[src/rtl/if_id_stage.sv]
// ---------------------------------------------------------------------------
// if_id_stage
//
// Fetch stage plus IF/ID pipeline register for the 16-bit, 8-register
// pipelined core. Owns the PC, reads instruction memory combinationally and
// latches the fetched word into IF/ID. Each RUN cycle takes exactly one
// action, in priority order: branch flush, halt, load-use stall, normal fetch.
//
// Ports
//   clk          in   system clock, rising edge
//   rst          in   synchronous active-high reset
//   start        in   one-cycle pulse, IDLE -> RUN
//   hazard       in   load-use stall request from ID (same cycle)
//   br_taken     in   EX-stage taken branch, flushes IF/ID
//   br_target    in   redirect address when br_taken=1
//   halt         in   ID has decoded HLT in the IF/ID instruction
//   imem_addr    out  instruction-memory address (always equals pc)
//   imem_rdata   in   instruction at imem_addr (combinational read)
//   pc_if_id     out  PC+1 of the instruction held in IF/ID
//   insn_if_id   out  instruction held in IF/ID
//   valid_if_id  out  IF/ID holds a real instruction
//   bubble_id_ex out  ID/EX must load a NOP this cycle (combinational)
//   halted       out  core has executed HLT (registered)
//   stall_cnt    out  saturating count of hazard-stall cycles
//   flush_cnt    out  saturating count of branch flushes
// ---------------------------------------------------------------------------
module if_id_stage #(
  parameter int              PC_W     = 16,
  parameter int              INSN_W   = 16,
  parameter logic [PC_W-1:0] RESET_PC = '0
) (
  input  logic              clk,
  input  logic              rst,
  input  logic              start,
  input  logic              hazard,
  input  logic              br_taken,
  input  logic [PC_W-1:0]   br_target,
  input  logic              halt,
  output logic [PC_W-1:0]   imem_addr,
  input  logic [INSN_W-1:0] imem_rdata,
  output logic [PC_W-1:0]   pc_if_id,
  output logic [INSN_W-1:0] insn_if_id,
  output logic              valid_if_id,
  output logic              bubble_id_ex,
  output logic              halted,
  output logic [15:0]       stall_cnt,
  output logic [15:0]       flush_cnt
);

  localparam logic [1:0] ST_IDLE   = 2'd0;
  localparam logic [1:0] ST_RUN    = 2'd1;
  localparam logic [1:0] ST_HALTED = 2'd2;

  localparam logic [PC_W-1:0] PC_ONE = {{(PC_W-1){1'b0}}, 1'b1};

  logic [1:0]        r_state;
  logic [PC_W-1:0]   r_pc;
  logic [PC_W-1:0]   r_pc_if_id;
  logic [INSN_W-1:0] r_insn_if_id;
  logic              r_valid_if_id;
  logic              r_halted;
  logic [15:0]       r_stall_cnt;
  logic [15:0]       r_flush_cnt;

  logic              w_run;
  logic              w_flush;
  logic              w_halt;
  logic              w_stall;
  logic              w_normal;
  logic [PC_W-1:0]   w_pc_inc;

  assign w_run    = (r_state == ST_RUN);
  // Halt and hazard both refer to the instruction in IF/ID, so they only
  // count when that slot is occupied; a flush discards both.
  assign w_flush  = w_run & br_taken;
  assign w_halt   = w_run & ~br_taken & halt & r_valid_if_id;
  assign w_stall  = w_run & ~br_taken & ~w_halt & hazard & r_valid_if_id;
  assign w_normal = w_run & ~w_flush & ~w_halt & ~w_stall;
  assign w_pc_inc = r_pc + PC_ONE;

  always_ff @(posedge clk) begin
    if (rst) begin
      r_state       <= ST_IDLE;
      r_pc          <= RESET_PC;
      r_pc_if_id    <= '0;
      r_insn_if_id  <= '0;
      r_valid_if_id <= 1'b0;
      r_halted      <= 1'b0;
      r_stall_cnt   <= '0;
      r_flush_cnt   <= '0;
    end else begin
      case (r_state)
        ST_IDLE: begin
          if (start) begin
            r_state <= ST_RUN;
          end
        end
        ST_RUN: begin
          if (w_flush) begin
            r_pc          <= br_target;
            r_valid_if_id <= 1'b0;
            r_insn_if_id  <= '0;
            if (r_flush_cnt != 16'hFFFF) begin
              r_flush_cnt <= r_flush_cnt + 16'd1;
            end
          end else if (w_halt) begin
            r_valid_if_id <= 1'b0;
            r_halted      <= 1'b1;
            r_state       <= ST_HALTED;
          end else if (w_stall) begin
            if (r_stall_cnt != 16'hFFFF) begin
              r_stall_cnt <= r_stall_cnt + 16'd1;
            end
          end else if (w_normal) begin
            r_pc          <= w_pc_inc;
            r_pc_if_id    <= w_pc_inc;
            r_insn_if_id  <= imem_rdata;
            r_valid_if_id <= 1'b1;
          end
        end
        default: begin
          // HALTED: everything frozen until reset.
        end
      endcase
    end
  end

  assign imem_addr    = r_pc;
  assign pc_if_id     = r_pc_if_id;
  assign insn_if_id   = r_insn_if_id;
  assign valid_if_id  = r_valid_if_id & w_run;
  assign bubble_id_ex = w_flush | w_halt | w_stall;
  assign halted       = r_halted;
  assign stall_cnt    = r_stall_cnt;
  assign flush_cnt    = r_flush_cnt;

endmodule
[config.mk]
export PLATFORM = asap7
export DESIGN_NAME = if_id_stage
export DESIGN_NICKNAME = d
export VERILOG_FILES = /design/src/rtl/if_id_stage.sv
export SDC_FILE = /design/constraint.sdc
export NUM_CORES = 1
export LEC_CHECK = 0
export BUFFER_PORTS_ARGS = -buffer_cell BUFx2_ASAP7_75t_R
export CORE_MARGIN = 1.2
export CORE_UTILIZATION = 35
export CORNER = BC
export CTS_CLUSTER_SIZE = 28
export DETAILED_ROUTE_END_ITERATION = 7
export HOLD_SLACK_MARGIN = 6.0
export PLACE_DENSITY_LB_ADDON = 0.1
export SKIP_CTS_REPAIR_TIMING = 1
export SYNTH_ARGS = -nofsm -noshare
export SYNTH_HDL_FRONTEND = slang
export SYNTH_SLANG_ARGS = --single-unit
[constraint.sdc]
# times in ps, capacitances in fF
create_clock -name clk -period 655 [get_ports clk]
set_input_delay 0 -clock clk [delete_from_list [all_inputs] [get_ports clk]]
set_output_delay 0 -clock clk [all_outputs]
set_load 2 [all_outputs]
==> results of run 1 <==
synth_stat cells, drive strengths merged (3+ instances only):
| master | n |
|---|---|
| OA21 | 11 |
| NOR2 | 23 |
| BUF | 27 |
| OR3 | 24 |
| INV | 93 |
| OR4 | 16 |
| AOI211 | 3 |
| AOI21 | 13 |
| NAND2 | 17 |
| OA211 | 28 |
| OR2 | 4 |
| AO32 | 14 |
| AO21 | 43 |
| AND4 | 6 |
| XNOR2 | 13 |
| AND2 | 38 |
| OR5 | 8 |
| AND3 | 27 |
| OAI21 | 9 |
| DFFHQN | 84 |
worst min path at each step:
stage                                      endpoint  slack (ps)  depth (start not counted)
after floorplan           imem_addr[6]$_SDFFE_PP0P_           4                          2
after global placement    imem_addr[7]$_SDFFE_PP0P_          19                          3
after detailed placement  imem_addr[7]$_SDFFE_PP0P_          18                          3
after CTS                 imem_addr[7]$_SDFFE_PP0P_         -34                          3
after global routing        r_state[1]$_SDFFE_PP0P_           6                          4
final                      pc_if_id[6]$_SDFFE_PP0P_           7                          3
cell type report:
class / instances / area, um^2 / share of cell area, %
multi-input combinational: 312 / 32.06 / 39.39
sequential: 84 / 24.49 / 30.09
timing repair buffer: 229 / 16.71 / 20.53
inverter: 93 / 4.068 / 4.997
tap: 98 / 2.858 / 3.511
clock buffer: 13 / 1.210 / 1.487
cell families after synthesis:
kind of cell    count (synthesis)  synth area share [%]
compound gates                129                 22.36
xor+xnor                       14                 3.583
simple gates                  169                 25.22
flops                          84                 39.09
buf+inv                       120                 9.749
critical path: stages:
cell    delay [ps]
BUFx2           11
BUFx2           50
INVx1          118
BUFx3           50
AND2x2          22
BUFx2           12
AO32x1          17
power by group through the flow:
stage	combinational, mW	clock [mW]	sequential, mW
finish	0.0698	0.102	0.208
global route	0.0734	0.109	0.208
CTS	0.0556	0.104	0.208
detailed placement	0.0555	0	0.215
global placement	0.0552	0	0.215
floorplan	0.0425	0	0.213
metrics by stage:
step	area [um^2]	setup WS, ps
2_1_floorplan	62.66	429.7
4_1_cts	73.53	406.8
3_3_place_gp	72.32	369.3
3_5_place_dp	72.32	367.9
5_1_grt	81.40	384.0
6_report	81.40	394.8
registers in the layout, indices dropped and copies added (netlist names):
signal,count
r_state,2
halted,1
stall_cnt,16
flush_cnt,16
imem_addr,16
insn_if_id,16
pc_if_id,16
r_valid_if_id,1
per-layer routing:
metal / global-route usage, % / part of all wire [%] / vias up
M1: - / - / 2187
M2: 16.51 / 40 / 2858
M3: 14.41 / 47 / 295
M4: 3.121 / 8.4 / 76
M5: 2.129 / 4.5 / 0
M6: 0 / 0 / 0
M7: 0 / 0 / -
==> results by group, run 1 <==
Synthesis
  – Area leader, netlist: DFFHQNx1
  – Yosys top cell area share: 39.09%
  – Syn nets: 554
  – Asr flop ratio synth: 0%
  – Synthesized cell area: 62.67 um^2
  – Main flop type after synthesis: DFFHQNx1
  – Largest cells by area after synthesis: DFFHQNx1, INVx1, AO21x1
  – Post-synthesis cell count: 516
  – Mean post-synth cell area: 0.1214 um^2
  – Ys Warns: 1
  – Yosys reg bits: 84
  – Register area share after synthesis: 39.09%
  – Unique masters post-synth: 33

Routing
  – DRT Wirelength: 1614 um
  – WL M4: 136 um
  – DR iter-0 viols: 144
  – M3 wire length: 763 um
  – DR pass1 iterations: 4
  – ANT nets after route: 0
  – DR DRC count: 0
  – M2 WL: 640 um
  – DR vias/cell: 6.533
  – Detailed-route wire length per cell: 1.947 um
  – Detailed-route via count: 5416

Final layout
  – Post-layout net count: 767
  – Most common cell after layout, fill and taps aside: BUFx2
  – Most frequent cells in the layout: BUFx2, INVx1, DFFHQNx1, AO21x1, AND2x2
  – # fillers: 1000
  – Area grow syn2layout: 29.90%
  – Ratio of cells with drive above 1 in the final layout: 47.06%
  – Core Util, Final: 46.13%
  – Diode count: 0
  – Finished Layout Cells: 829

Timing
  – Max Clock Skew: 2.937 ps
  – Max Clk Rate: 3843 MHz
  – Worst Tran Pin Value: 201.9 ps
  – RSZ-0062 raised after global routing: false
  – Hold WS: 7.426 ps
  – Slew HR: 36.91%
  – Slew Viols, Final: 0
  – Setup violations, final: 0
  – Fin. Hold Viols: 0
  – Post-route clock period utilization: 39.72%
  – Minimum clock period: 260.2 ps
  – Setup tns final: 0 ps

Die
  – Die Height: 15.78 um
  – Core ar.: 176.5 um^2
  – Total die area: 249.0 um^2
  – Die span in x: 15.78 um
  – Initial Utilization: 35.51%
  – Row cnt: 49
  – Ports: 121

GRT
  – Grt ovf: 0
  – Largest net degree at the start of global routing: 38
  – First-pass GRT wire length: 2353 um
  – Total GRT Usage: 7.405%
  – Vias in the first global route: 4671

Critical path
  – Critical path origin: rst
  – CP required: 694 ps
  – Worst reg2reg setup slack: 398 ps
  – Worst path arrival time: 299 ps
  – Startpoint class of the critical path: primary input
  – Critical path class: primary input to flop
  – FF-to-FF path depth: 7
  – Crit path to: imem_addr[0]$_SDFFE_PP0P_
  – Peak fanout along the critical path: 37
  – RR Endpoint: imem_addr[7]$_SDFFE_PP0P_
  – Reg2reg start: r_state[1]$_SDFFE_PP0P_
  – Crit end category: flop

Worst hold path
  – Min-Delay Path Class: primary input to flop
  – Hold path startpoint: rst

Clocking
  – TritonCTS Buffers: 9
  – CTS H-Tree Depth: 3
  – CTS Buffer Depth: 2
  – Clock sinks: 84
  – Clock transition at path regs: 17 ps
  – Worst-skew pair later-pin latency: 48 ps
  – CTS tree: done
  – Root Driver: BUFx4

Pwr
  – Switching Fraction: 26.28%
  – Share of power burned in registers: 54.8%
  – Internal power: 279.5 uW
  – Leak: 51.79 nW
  – Sw power: 99.66 uW
  – Power per cell area: 4659 nW/um^2
  – VDD IR max: 1.594 mV
  – Comb power frac: 18.4%
  – Final Power: 379.3 uW
  – Clock share of power: 26.8%

Placement
  – Global placer's final weighted congestion: 0.5427
  – Hpwl dp: 1092 um
  – Placed Cells: 708
  – Port buffer count: 120

Outcome
  – Run status: finished clean

Run
  – Maxcap violations: 0
No activity file was read; power rests on OpenSTA's default activity.
==> inputs of run 2 (changes only) <==
--- a/config.mk
+++ b/config.mk
@@ -5,6 +5,7 @@
 export SDC_FILE = /design/constraint.sdc
 export NUM_CORES = 1
 export LEC_CHECK = 0
+export ABC_AREA = 1
 export BUFFER_PORTS_ARGS = -buffer_cell BUFx2_ASAP7_75t_R
 export CORE_MARGIN = 1.2
 export CORE_UTILIZATION = 35
==> constraint.sdc (replaced) <==
# times in ps, capacitances in fF
create_clock -name clk -period 260 [get_ports clk]
set_input_delay 0 -clock clk [delete_from_list [all_inputs] [get_ports clk]]
set_output_delay 0 -clock clk [all_outputs]
set_load 2 [all_outputs]
==> run 2 against run 1 <==
Core utilization increased by 1.5 points. Via count increased by 3.6%. Sequential power increased by 150%. Global-route usage decreased by 0.56 points. Clock skew increased by 0.37 ps. Worst hold slack improved by 1.8 ps. Flip-flop and latch count unchanged. Non-clock buffer count increased by 44. Critical endpoint is now insn_if_id[2]$_SDFFE_PP0P_. Largest cell class unchanged.
==> results by group, run 2 <==
Outcome
  – Run status: finished clean

GRT
  – Total GRT Usage: 6.847%
  – Vias in the first global route: 4998
  – Grt ovf: 0
  – First-pass GRT wire length: 2468 um
  – Largest net degree at the start of global routing: 50

Placement
  – Port buffer count: 120
  – Area of placed instances: 82.36 um^2
  – Hpwl dp: 1188 um
  – Global placer's final weighted congestion: 0.5257

Timing
  – RSZ-0062 raised after global routing: false
  – Setup violations, final: 0
  – Fin. Hold Viols: 0
  – Minimum clock period: 242.7 ps
  – Max Clk Rate: 4120 MHz
  – Slew HR: 66.57%
  – Worst Tran Pin Value: 107.0 ps
  – Setup tns final: 0 ps
  – Max Clock Skew: 3.310 ps
  – Post-route clock period utilization: 93.35%
  – Slew Viols, Final: 0
  – Hold WS: 9.200 ps

Die
  – Row cnt: 52
  – Initial Utilization: 35.86%
  – Die span in x: 16.69 um
  – Die Height: 16.69 um
  – Ports: 121
  – Total die area: 278.6 um^2
  – Core ar.: 199.4 um^2

Worst hold path
  – Hold Path Cell Cnt: 6
  – Min-Delay Path Class: primary input to flop

Synthesis
  – Asr flop ratio synth: 0%
  – Unique masters post-synth: 26
  – Post-synthesis cell count: 595
  – Top-count cell post-synth: NAND2x1
  – Yosys top cell area share: 34.26%
  – Largest cells by area after synthesis: DFFHQNx1, NAND2x1, NOR2x1
  – Syn nets: 633
  – Synthesized cell area: 71.50 um^2
  – Register area share after synthesis: 34.26%
  – Mean post-synth cell area: 0.1202 um^2
  – Ys Warns: 1
  – Yosys reg bits: 84
  – Main flop type after synthesis: DFFHQNx1
  – Most frequent cells after synthesis: NAND2x1, INVx1, DFFHQNx1, NOR2x1, AOI21x1
  – Area leader, netlist: DFFHQNx1

Final layout
  – Most frequent cells in the layout: BUFx2, NAND2x1, INVx1, NOR2x1, DFFHQNx1
  – Diode count: 0
  – Most common cell after layout, fill and taps aside: BUFx2
  – Area grow syn2layout: 32.85%
  – Final Cell Area: 94.99 um^2
  – Post-layout net count: 895
  – # fillers: 1089
  – Ratio of cells with drive above 1 in the final layout: 43.27%

Routing
  – Detailed-route via count: 5612
  – DR vias/cell: 5.810
  – DR pass1 iterations: 2
  – ANT nets after route: 0
  – DR iter-0 viols: 72
  – M2 WL: 673 um
  – DR DRC count: 0
  – Detailed-route wire length per cell: 1.701 um
  – M3 wire length: 806 um
  – WL M4: 96 um
  – DRT Wirelength: 1643 um

Clocking
  – Clock sinks: 84
  – CTS tree: done
  – CTS Buffer Depth: 2
  – Worst-skew pair later-pin latency: 50 ps
  – TritonCTS Buffers: 9
  – Root Driver: BUFx4
  – CTS H-Tree Depth: 3
  – Clock transition at path regs: 23 ps

Pwr
  – Final Power: 1.072 mW
  – Leak: 59.39 nW
  – VDD IR max: 3.688 mV
  – Power per cell area: 11290 nW/um^2

Critical path
  – Critical path class: flop to flop
  – Peak fanout along the critical path: 13
  – Crit end category: flop
  – Worst path arrival time: 293 ps
  – CP peak stage delay: 49 ps
  – CP required: 310 ps
  – Worst path cell trace: INVx2 > NAND2x2 > NOR2x2 > NAND2x2 > NOR2x1 > BUFx3 > AOI22x1 > BUFx2 > NOR2x1 > BUFx2
  – CP max stage cell: DFFHQNx1
  – Startpoint class of the critical path: flop
  – FF-to-FF path depth: 10

Run
  – Maxcap violations: 0
## run 2: cell types whose count changed after synthesis, moves of 16 or more
| cell | delta |
|---|---|
| NAND2x1 | +84 |
| NOR2x1 | +61 |
| AOI21x1 | +48 |
| AO21x1 | -36 |
| OA211x2 | -28 |
| AND2x2 | -23 |
| OR3x1 | -23 |
| OAI21x1 | +22 |
| XOR2x2 | +19 |
| OA21x2 | +17 |
| AND3x1 | -16 |
## run 2: cell type report
cell class              count  area, um^2  area share, %
clock inverters             6      0.8456         0.8903
well taps                 104       3.033          3.193
flip-flops and latches     84       24.49          25.79
multi-input cells         392       40.68          42.82
repair buffers            273       20.22          21.29
inverters                  97       4.359          4.589
clock buffers              10       1.356          1.427
## run 2: report_power, final
part / switching [mW] / total (mW) / internal (mW)
clock network: 0.211 / 0.365 / 0.154
registers: 0.0115 / 0.514 / 0.502
logic: 0.0982 / 0.193 / 0.0948
## run 2: path summary, 6_finish.rpt
path / startpoint / end / slack, ps
min reg2reg: stall_cnt[11]$_SDFFE_PP0P_ / stall_cnt[11]$_SDFFE_PP0P_ / 40
max reg2reg: r_state[0]$_SDFFE_PP0P_ / insn_if_id[2]$_SDFFE_PP0P_ / 17
max: r_state[0]$_SDFFE_PP0P_ / insn_if_id[2]$_SDFFE_PP0P_ / 17
min: imem_rdata[13] / insn_if_id[13]$_SDFFE_PP0P_ / 9
## run 2: critical path: cells and delay by family, from the launching register on
kind	cells	cell delay, ps
simple gates	5	93
flops	1	49
buf+inv	4	79
compound gates	1	14
## run 2: metal layers
metal | GRT usage (%) | part of all wire [%] | up-vias
M1 | - | - | 2365
M2 | 14.98 | 41 | 2952
M3 | 13.40 | 49 | 213
M4 | 2.101 | 5.8 | 82
M5 | 2.958 | 4.1 | 0
M6 | 0 | 0 | 0
M7 | 0 | 0 | -
## run 2: kinds of logic after synthesis
logic type	Yosys count	share of synthesized area (%)
XOR/XNOR	21	4.710
buffers and inverters	119	8.850
AO/OA/AOI/OAI	138	22.19
flip-flops	84	34.26
AND/OR/NAND/NOR	233	30.00
## run 2: through the flow
step / utilization [%] / std cells / setup WS [ps]
finish: 47.64 / 966 / 17.30
global route: 47.64 / 966 / 6.156
CTS: 42.41 / 823 / 42.71
detailed placement: 41.31 / 807 / 38.51
global placement: 41.31 / 807 / 43.42
floorplan: - / 595 / 68.82
==> inputs of run 3 (changes only) <==
--- a/config.mk
+++ b/config.mk
@@ -5,9 +5,8 @@
 export SDC_FILE = /design/constraint.sdc
 export NUM_CORES = 1
 export LEC_CHECK = 0
-export ABC_AREA = 1
 export BUFFER_PORTS_ARGS = -buffer_cell BUFx2_ASAP7_75t_R
-export CORE_MARGIN = 1.2
+export CORE_MARGIN = 1
 export CORE_UTILIZATION = 35
 export CORNER = BC
 export CTS_CLUSTER_SIZE = 28
==> run 3 against run 2 <==
Wire length decreased by 3.3%. Sequential share of layout area increased by 3.6 points. Flip-flop and latch count unchanged. Worst hold slack got worse by 1.4 ps. Critical path depth decreased by 4.
==> results by group, run 3 (synthesis gave the netlist of run 1 again) <==
Outcome
  – Run status: finished clean

Pwr
  – Leak: 54.08 nW
  – VDD IR max: 3.491 mV
  – Final Power: 1.019 mW
  – Power per cell area: 12200 nW/um^2

Final layout
  – Ratio of cells with drive above 1 in the final layout: 48.54%
  – Most common cell after layout, fill and taps aside: BUFx2
  – Area grow syn2layout: 33.20%
  – Diode count: 0
  – Post-layout net count: 785
  – Finished Layout Cells: 850
  – Most frequent cells in the layout: BUFx2, INVx1, DFFHQNx1, AO21x1, AND2x2

Die
  – Die span in x: 15.38 um
  – Total die area: 236.5 um^2
  – Core ar.: 176.5 um^2
  – Ports: 121
  – Die Height: 15.38 um
  – Row cnt: 49
  – Initial Utilization: 35.51%

Critical path
  – CP required: 299 ps
  – Buffers & Inverters on Critical Path: 1
  – Worst path arrival time: 276 ps
  – Peak fanout along the critical path: 6
  – CP peak stage delay: 51 ps
  – Worst path cell trace: OR5x1 > OR3x1 > OR3x1 > OA33x2 > BUFx2 > NAND2x1
  – Most frequent CP cell: OR3x1
  – CP delay by family, top: simple AND/OR/NAND/NOR gates
  – CP max stage cell: DFFHQNx1
  – Startpoint class of the critical path: flop
  – Critical path class: flop to flop
  – Crit end category: flop

Timing
  – RSZ-0062 raised after global routing: false
  – Slew HR: 67.42%
  – Setup tns final: 0 ps
  – Max Clock Skew: 2.925 ps
  – Hold WS: 7.815 ps
  – Slew Viols, Final: 0
  – Fin. Hold Viols: 0
  – Minimum clock period: 237.6 ps
  – Post-route clock period utilization: 91.40%
  – Worst Tran Pin Value: 104.2 ps
  – Max Clk Rate: 4208 MHz
  – Setup violations, final: 0

Routing
  – Detailed-route wire length per cell: 1.869 um
  – DRT Wirelength: 1589 um
  – M3 wire length: 768 um
  – DR DRC count: 0
  – WL M4: 123 um
  – ANT nets after route: 0
  – Detailed-route via count: 5476
  – DR vias/cell: 6.442
  – DR pass1 iterations: 4
  – DR iter-0 viols: 115
  – M2 WL: 630 um

Clocking
  – CTS H-Tree Depth: 3
  – Clock sinks: 84
  – Clock transition at path regs: 19 ps
  – Root Driver: BUFx4
  – Worst-skew pair later-pin latency: 48 ps
  – CTS tree: done
  – TritonCTS Buffers: 9
  – CTS Buffer Depth: 2

GRT
  – Vias in the first global route: 4846
  – M4 GRT Util: 3.561%
  – First-pass GRT wire length: 2372 um
  – Largest net degree at the start of global routing: 48
  – Routing usage on M3: 15.62%
  – M2 usage: 17.30%
  – Grt ovf: 0
  – Most used routing layer: M2
  – Total GRT Usage: 8.011%

Placement
  – Placed Cells: 721
  – Hpwl dp: 1095 um
  – Port buffer count: 120
  – Global placer's final weighted congestion: 0.5730

Worst hold path
  – Min-Delay Path Class: primary input to flop

Run
  – Maxcap violations: 0
run 3: cell count changes in the layout (fill, tap and decap cells not counted), moves of 23 or more:
| cell | change |
|---|---|
| BUFx2 | -27 |
| OR3x1 | +23 |
| NOR2x1 | -61 |
| NAND2x1 | -84 |
| OA211x2 | +28 |
| AOI21x1 | -48 |
| AND2x2 | +23 |
| AO21x1 | +36 |
run 3: power by group:
group	switching, mW	internal (mW)	leakage (nW)	total (mW)
Sequential	0.0138	0.507	13.8	0.521
Clock	0.164	0.151	1.30	0.314
Combinational	0.0848	0.0982	39.0	0.183
run 3: final cells by class:
type	count	area, um^2
tap	98	2.858
clock buffer	16	1.720
multi-input combinational	312	32.06
sequential	84	24.49
inverter	93	4.068
fill	980	92.99
timing repair buffer	247	18.27
run 3: worst paths after layout:
kind | startpoint | endpoint | slack, ps | cells past startpoint
worst max-delay path | imem_addr[3]$_SDFFE_PP0P_ | imem_addr[13]$_SDFFE_PP0P_ | 22 | 6
worst min register to register | flush_cnt[15]$_SDFFE_PP0P_ | flush_cnt[15]$_SDFFE_PP0P_ | 40 | 1
worst min-delay path | hazard | pc_if_id[7]$_SDFFE_PP0P_ | 8 | 5
worst max register to register | imem_addr[3]$_SDFFE_PP0P_ | imem_addr[13]$_SDFFE_PP0P_ | 22 | 6
run 3: stage by stage:
step | setup slack (ps) | instance area (um^2) | util, %
6_report | 22.36 | 83.47 | 47.30
2_1_floorplan | 34.72 | 62.66 | -
5_1_grt | 14.42 | 83.47 | 47.30
3_5_place_dp | 34.31 | 73.51 | 41.66
4_1_cts | 29.67 | 75.23 | 42.63
3_3_place_gp | 37.02 | 73.51 | 41.66
run 3: worst min-delay path, cell delays in order:
cell and delay, ps:
BUFx2 13, OAI21x1 10, BUFx3 21, AO21x1 16, AOI21x1 7
run 3: routing by layer:
metal,vias to the layer above,part of all wire [%]
M7,-,0
M6,0,0
M5,0,4.2
M4,86,7.7
M3,273,48
M2,2891,40
M1,2226,-
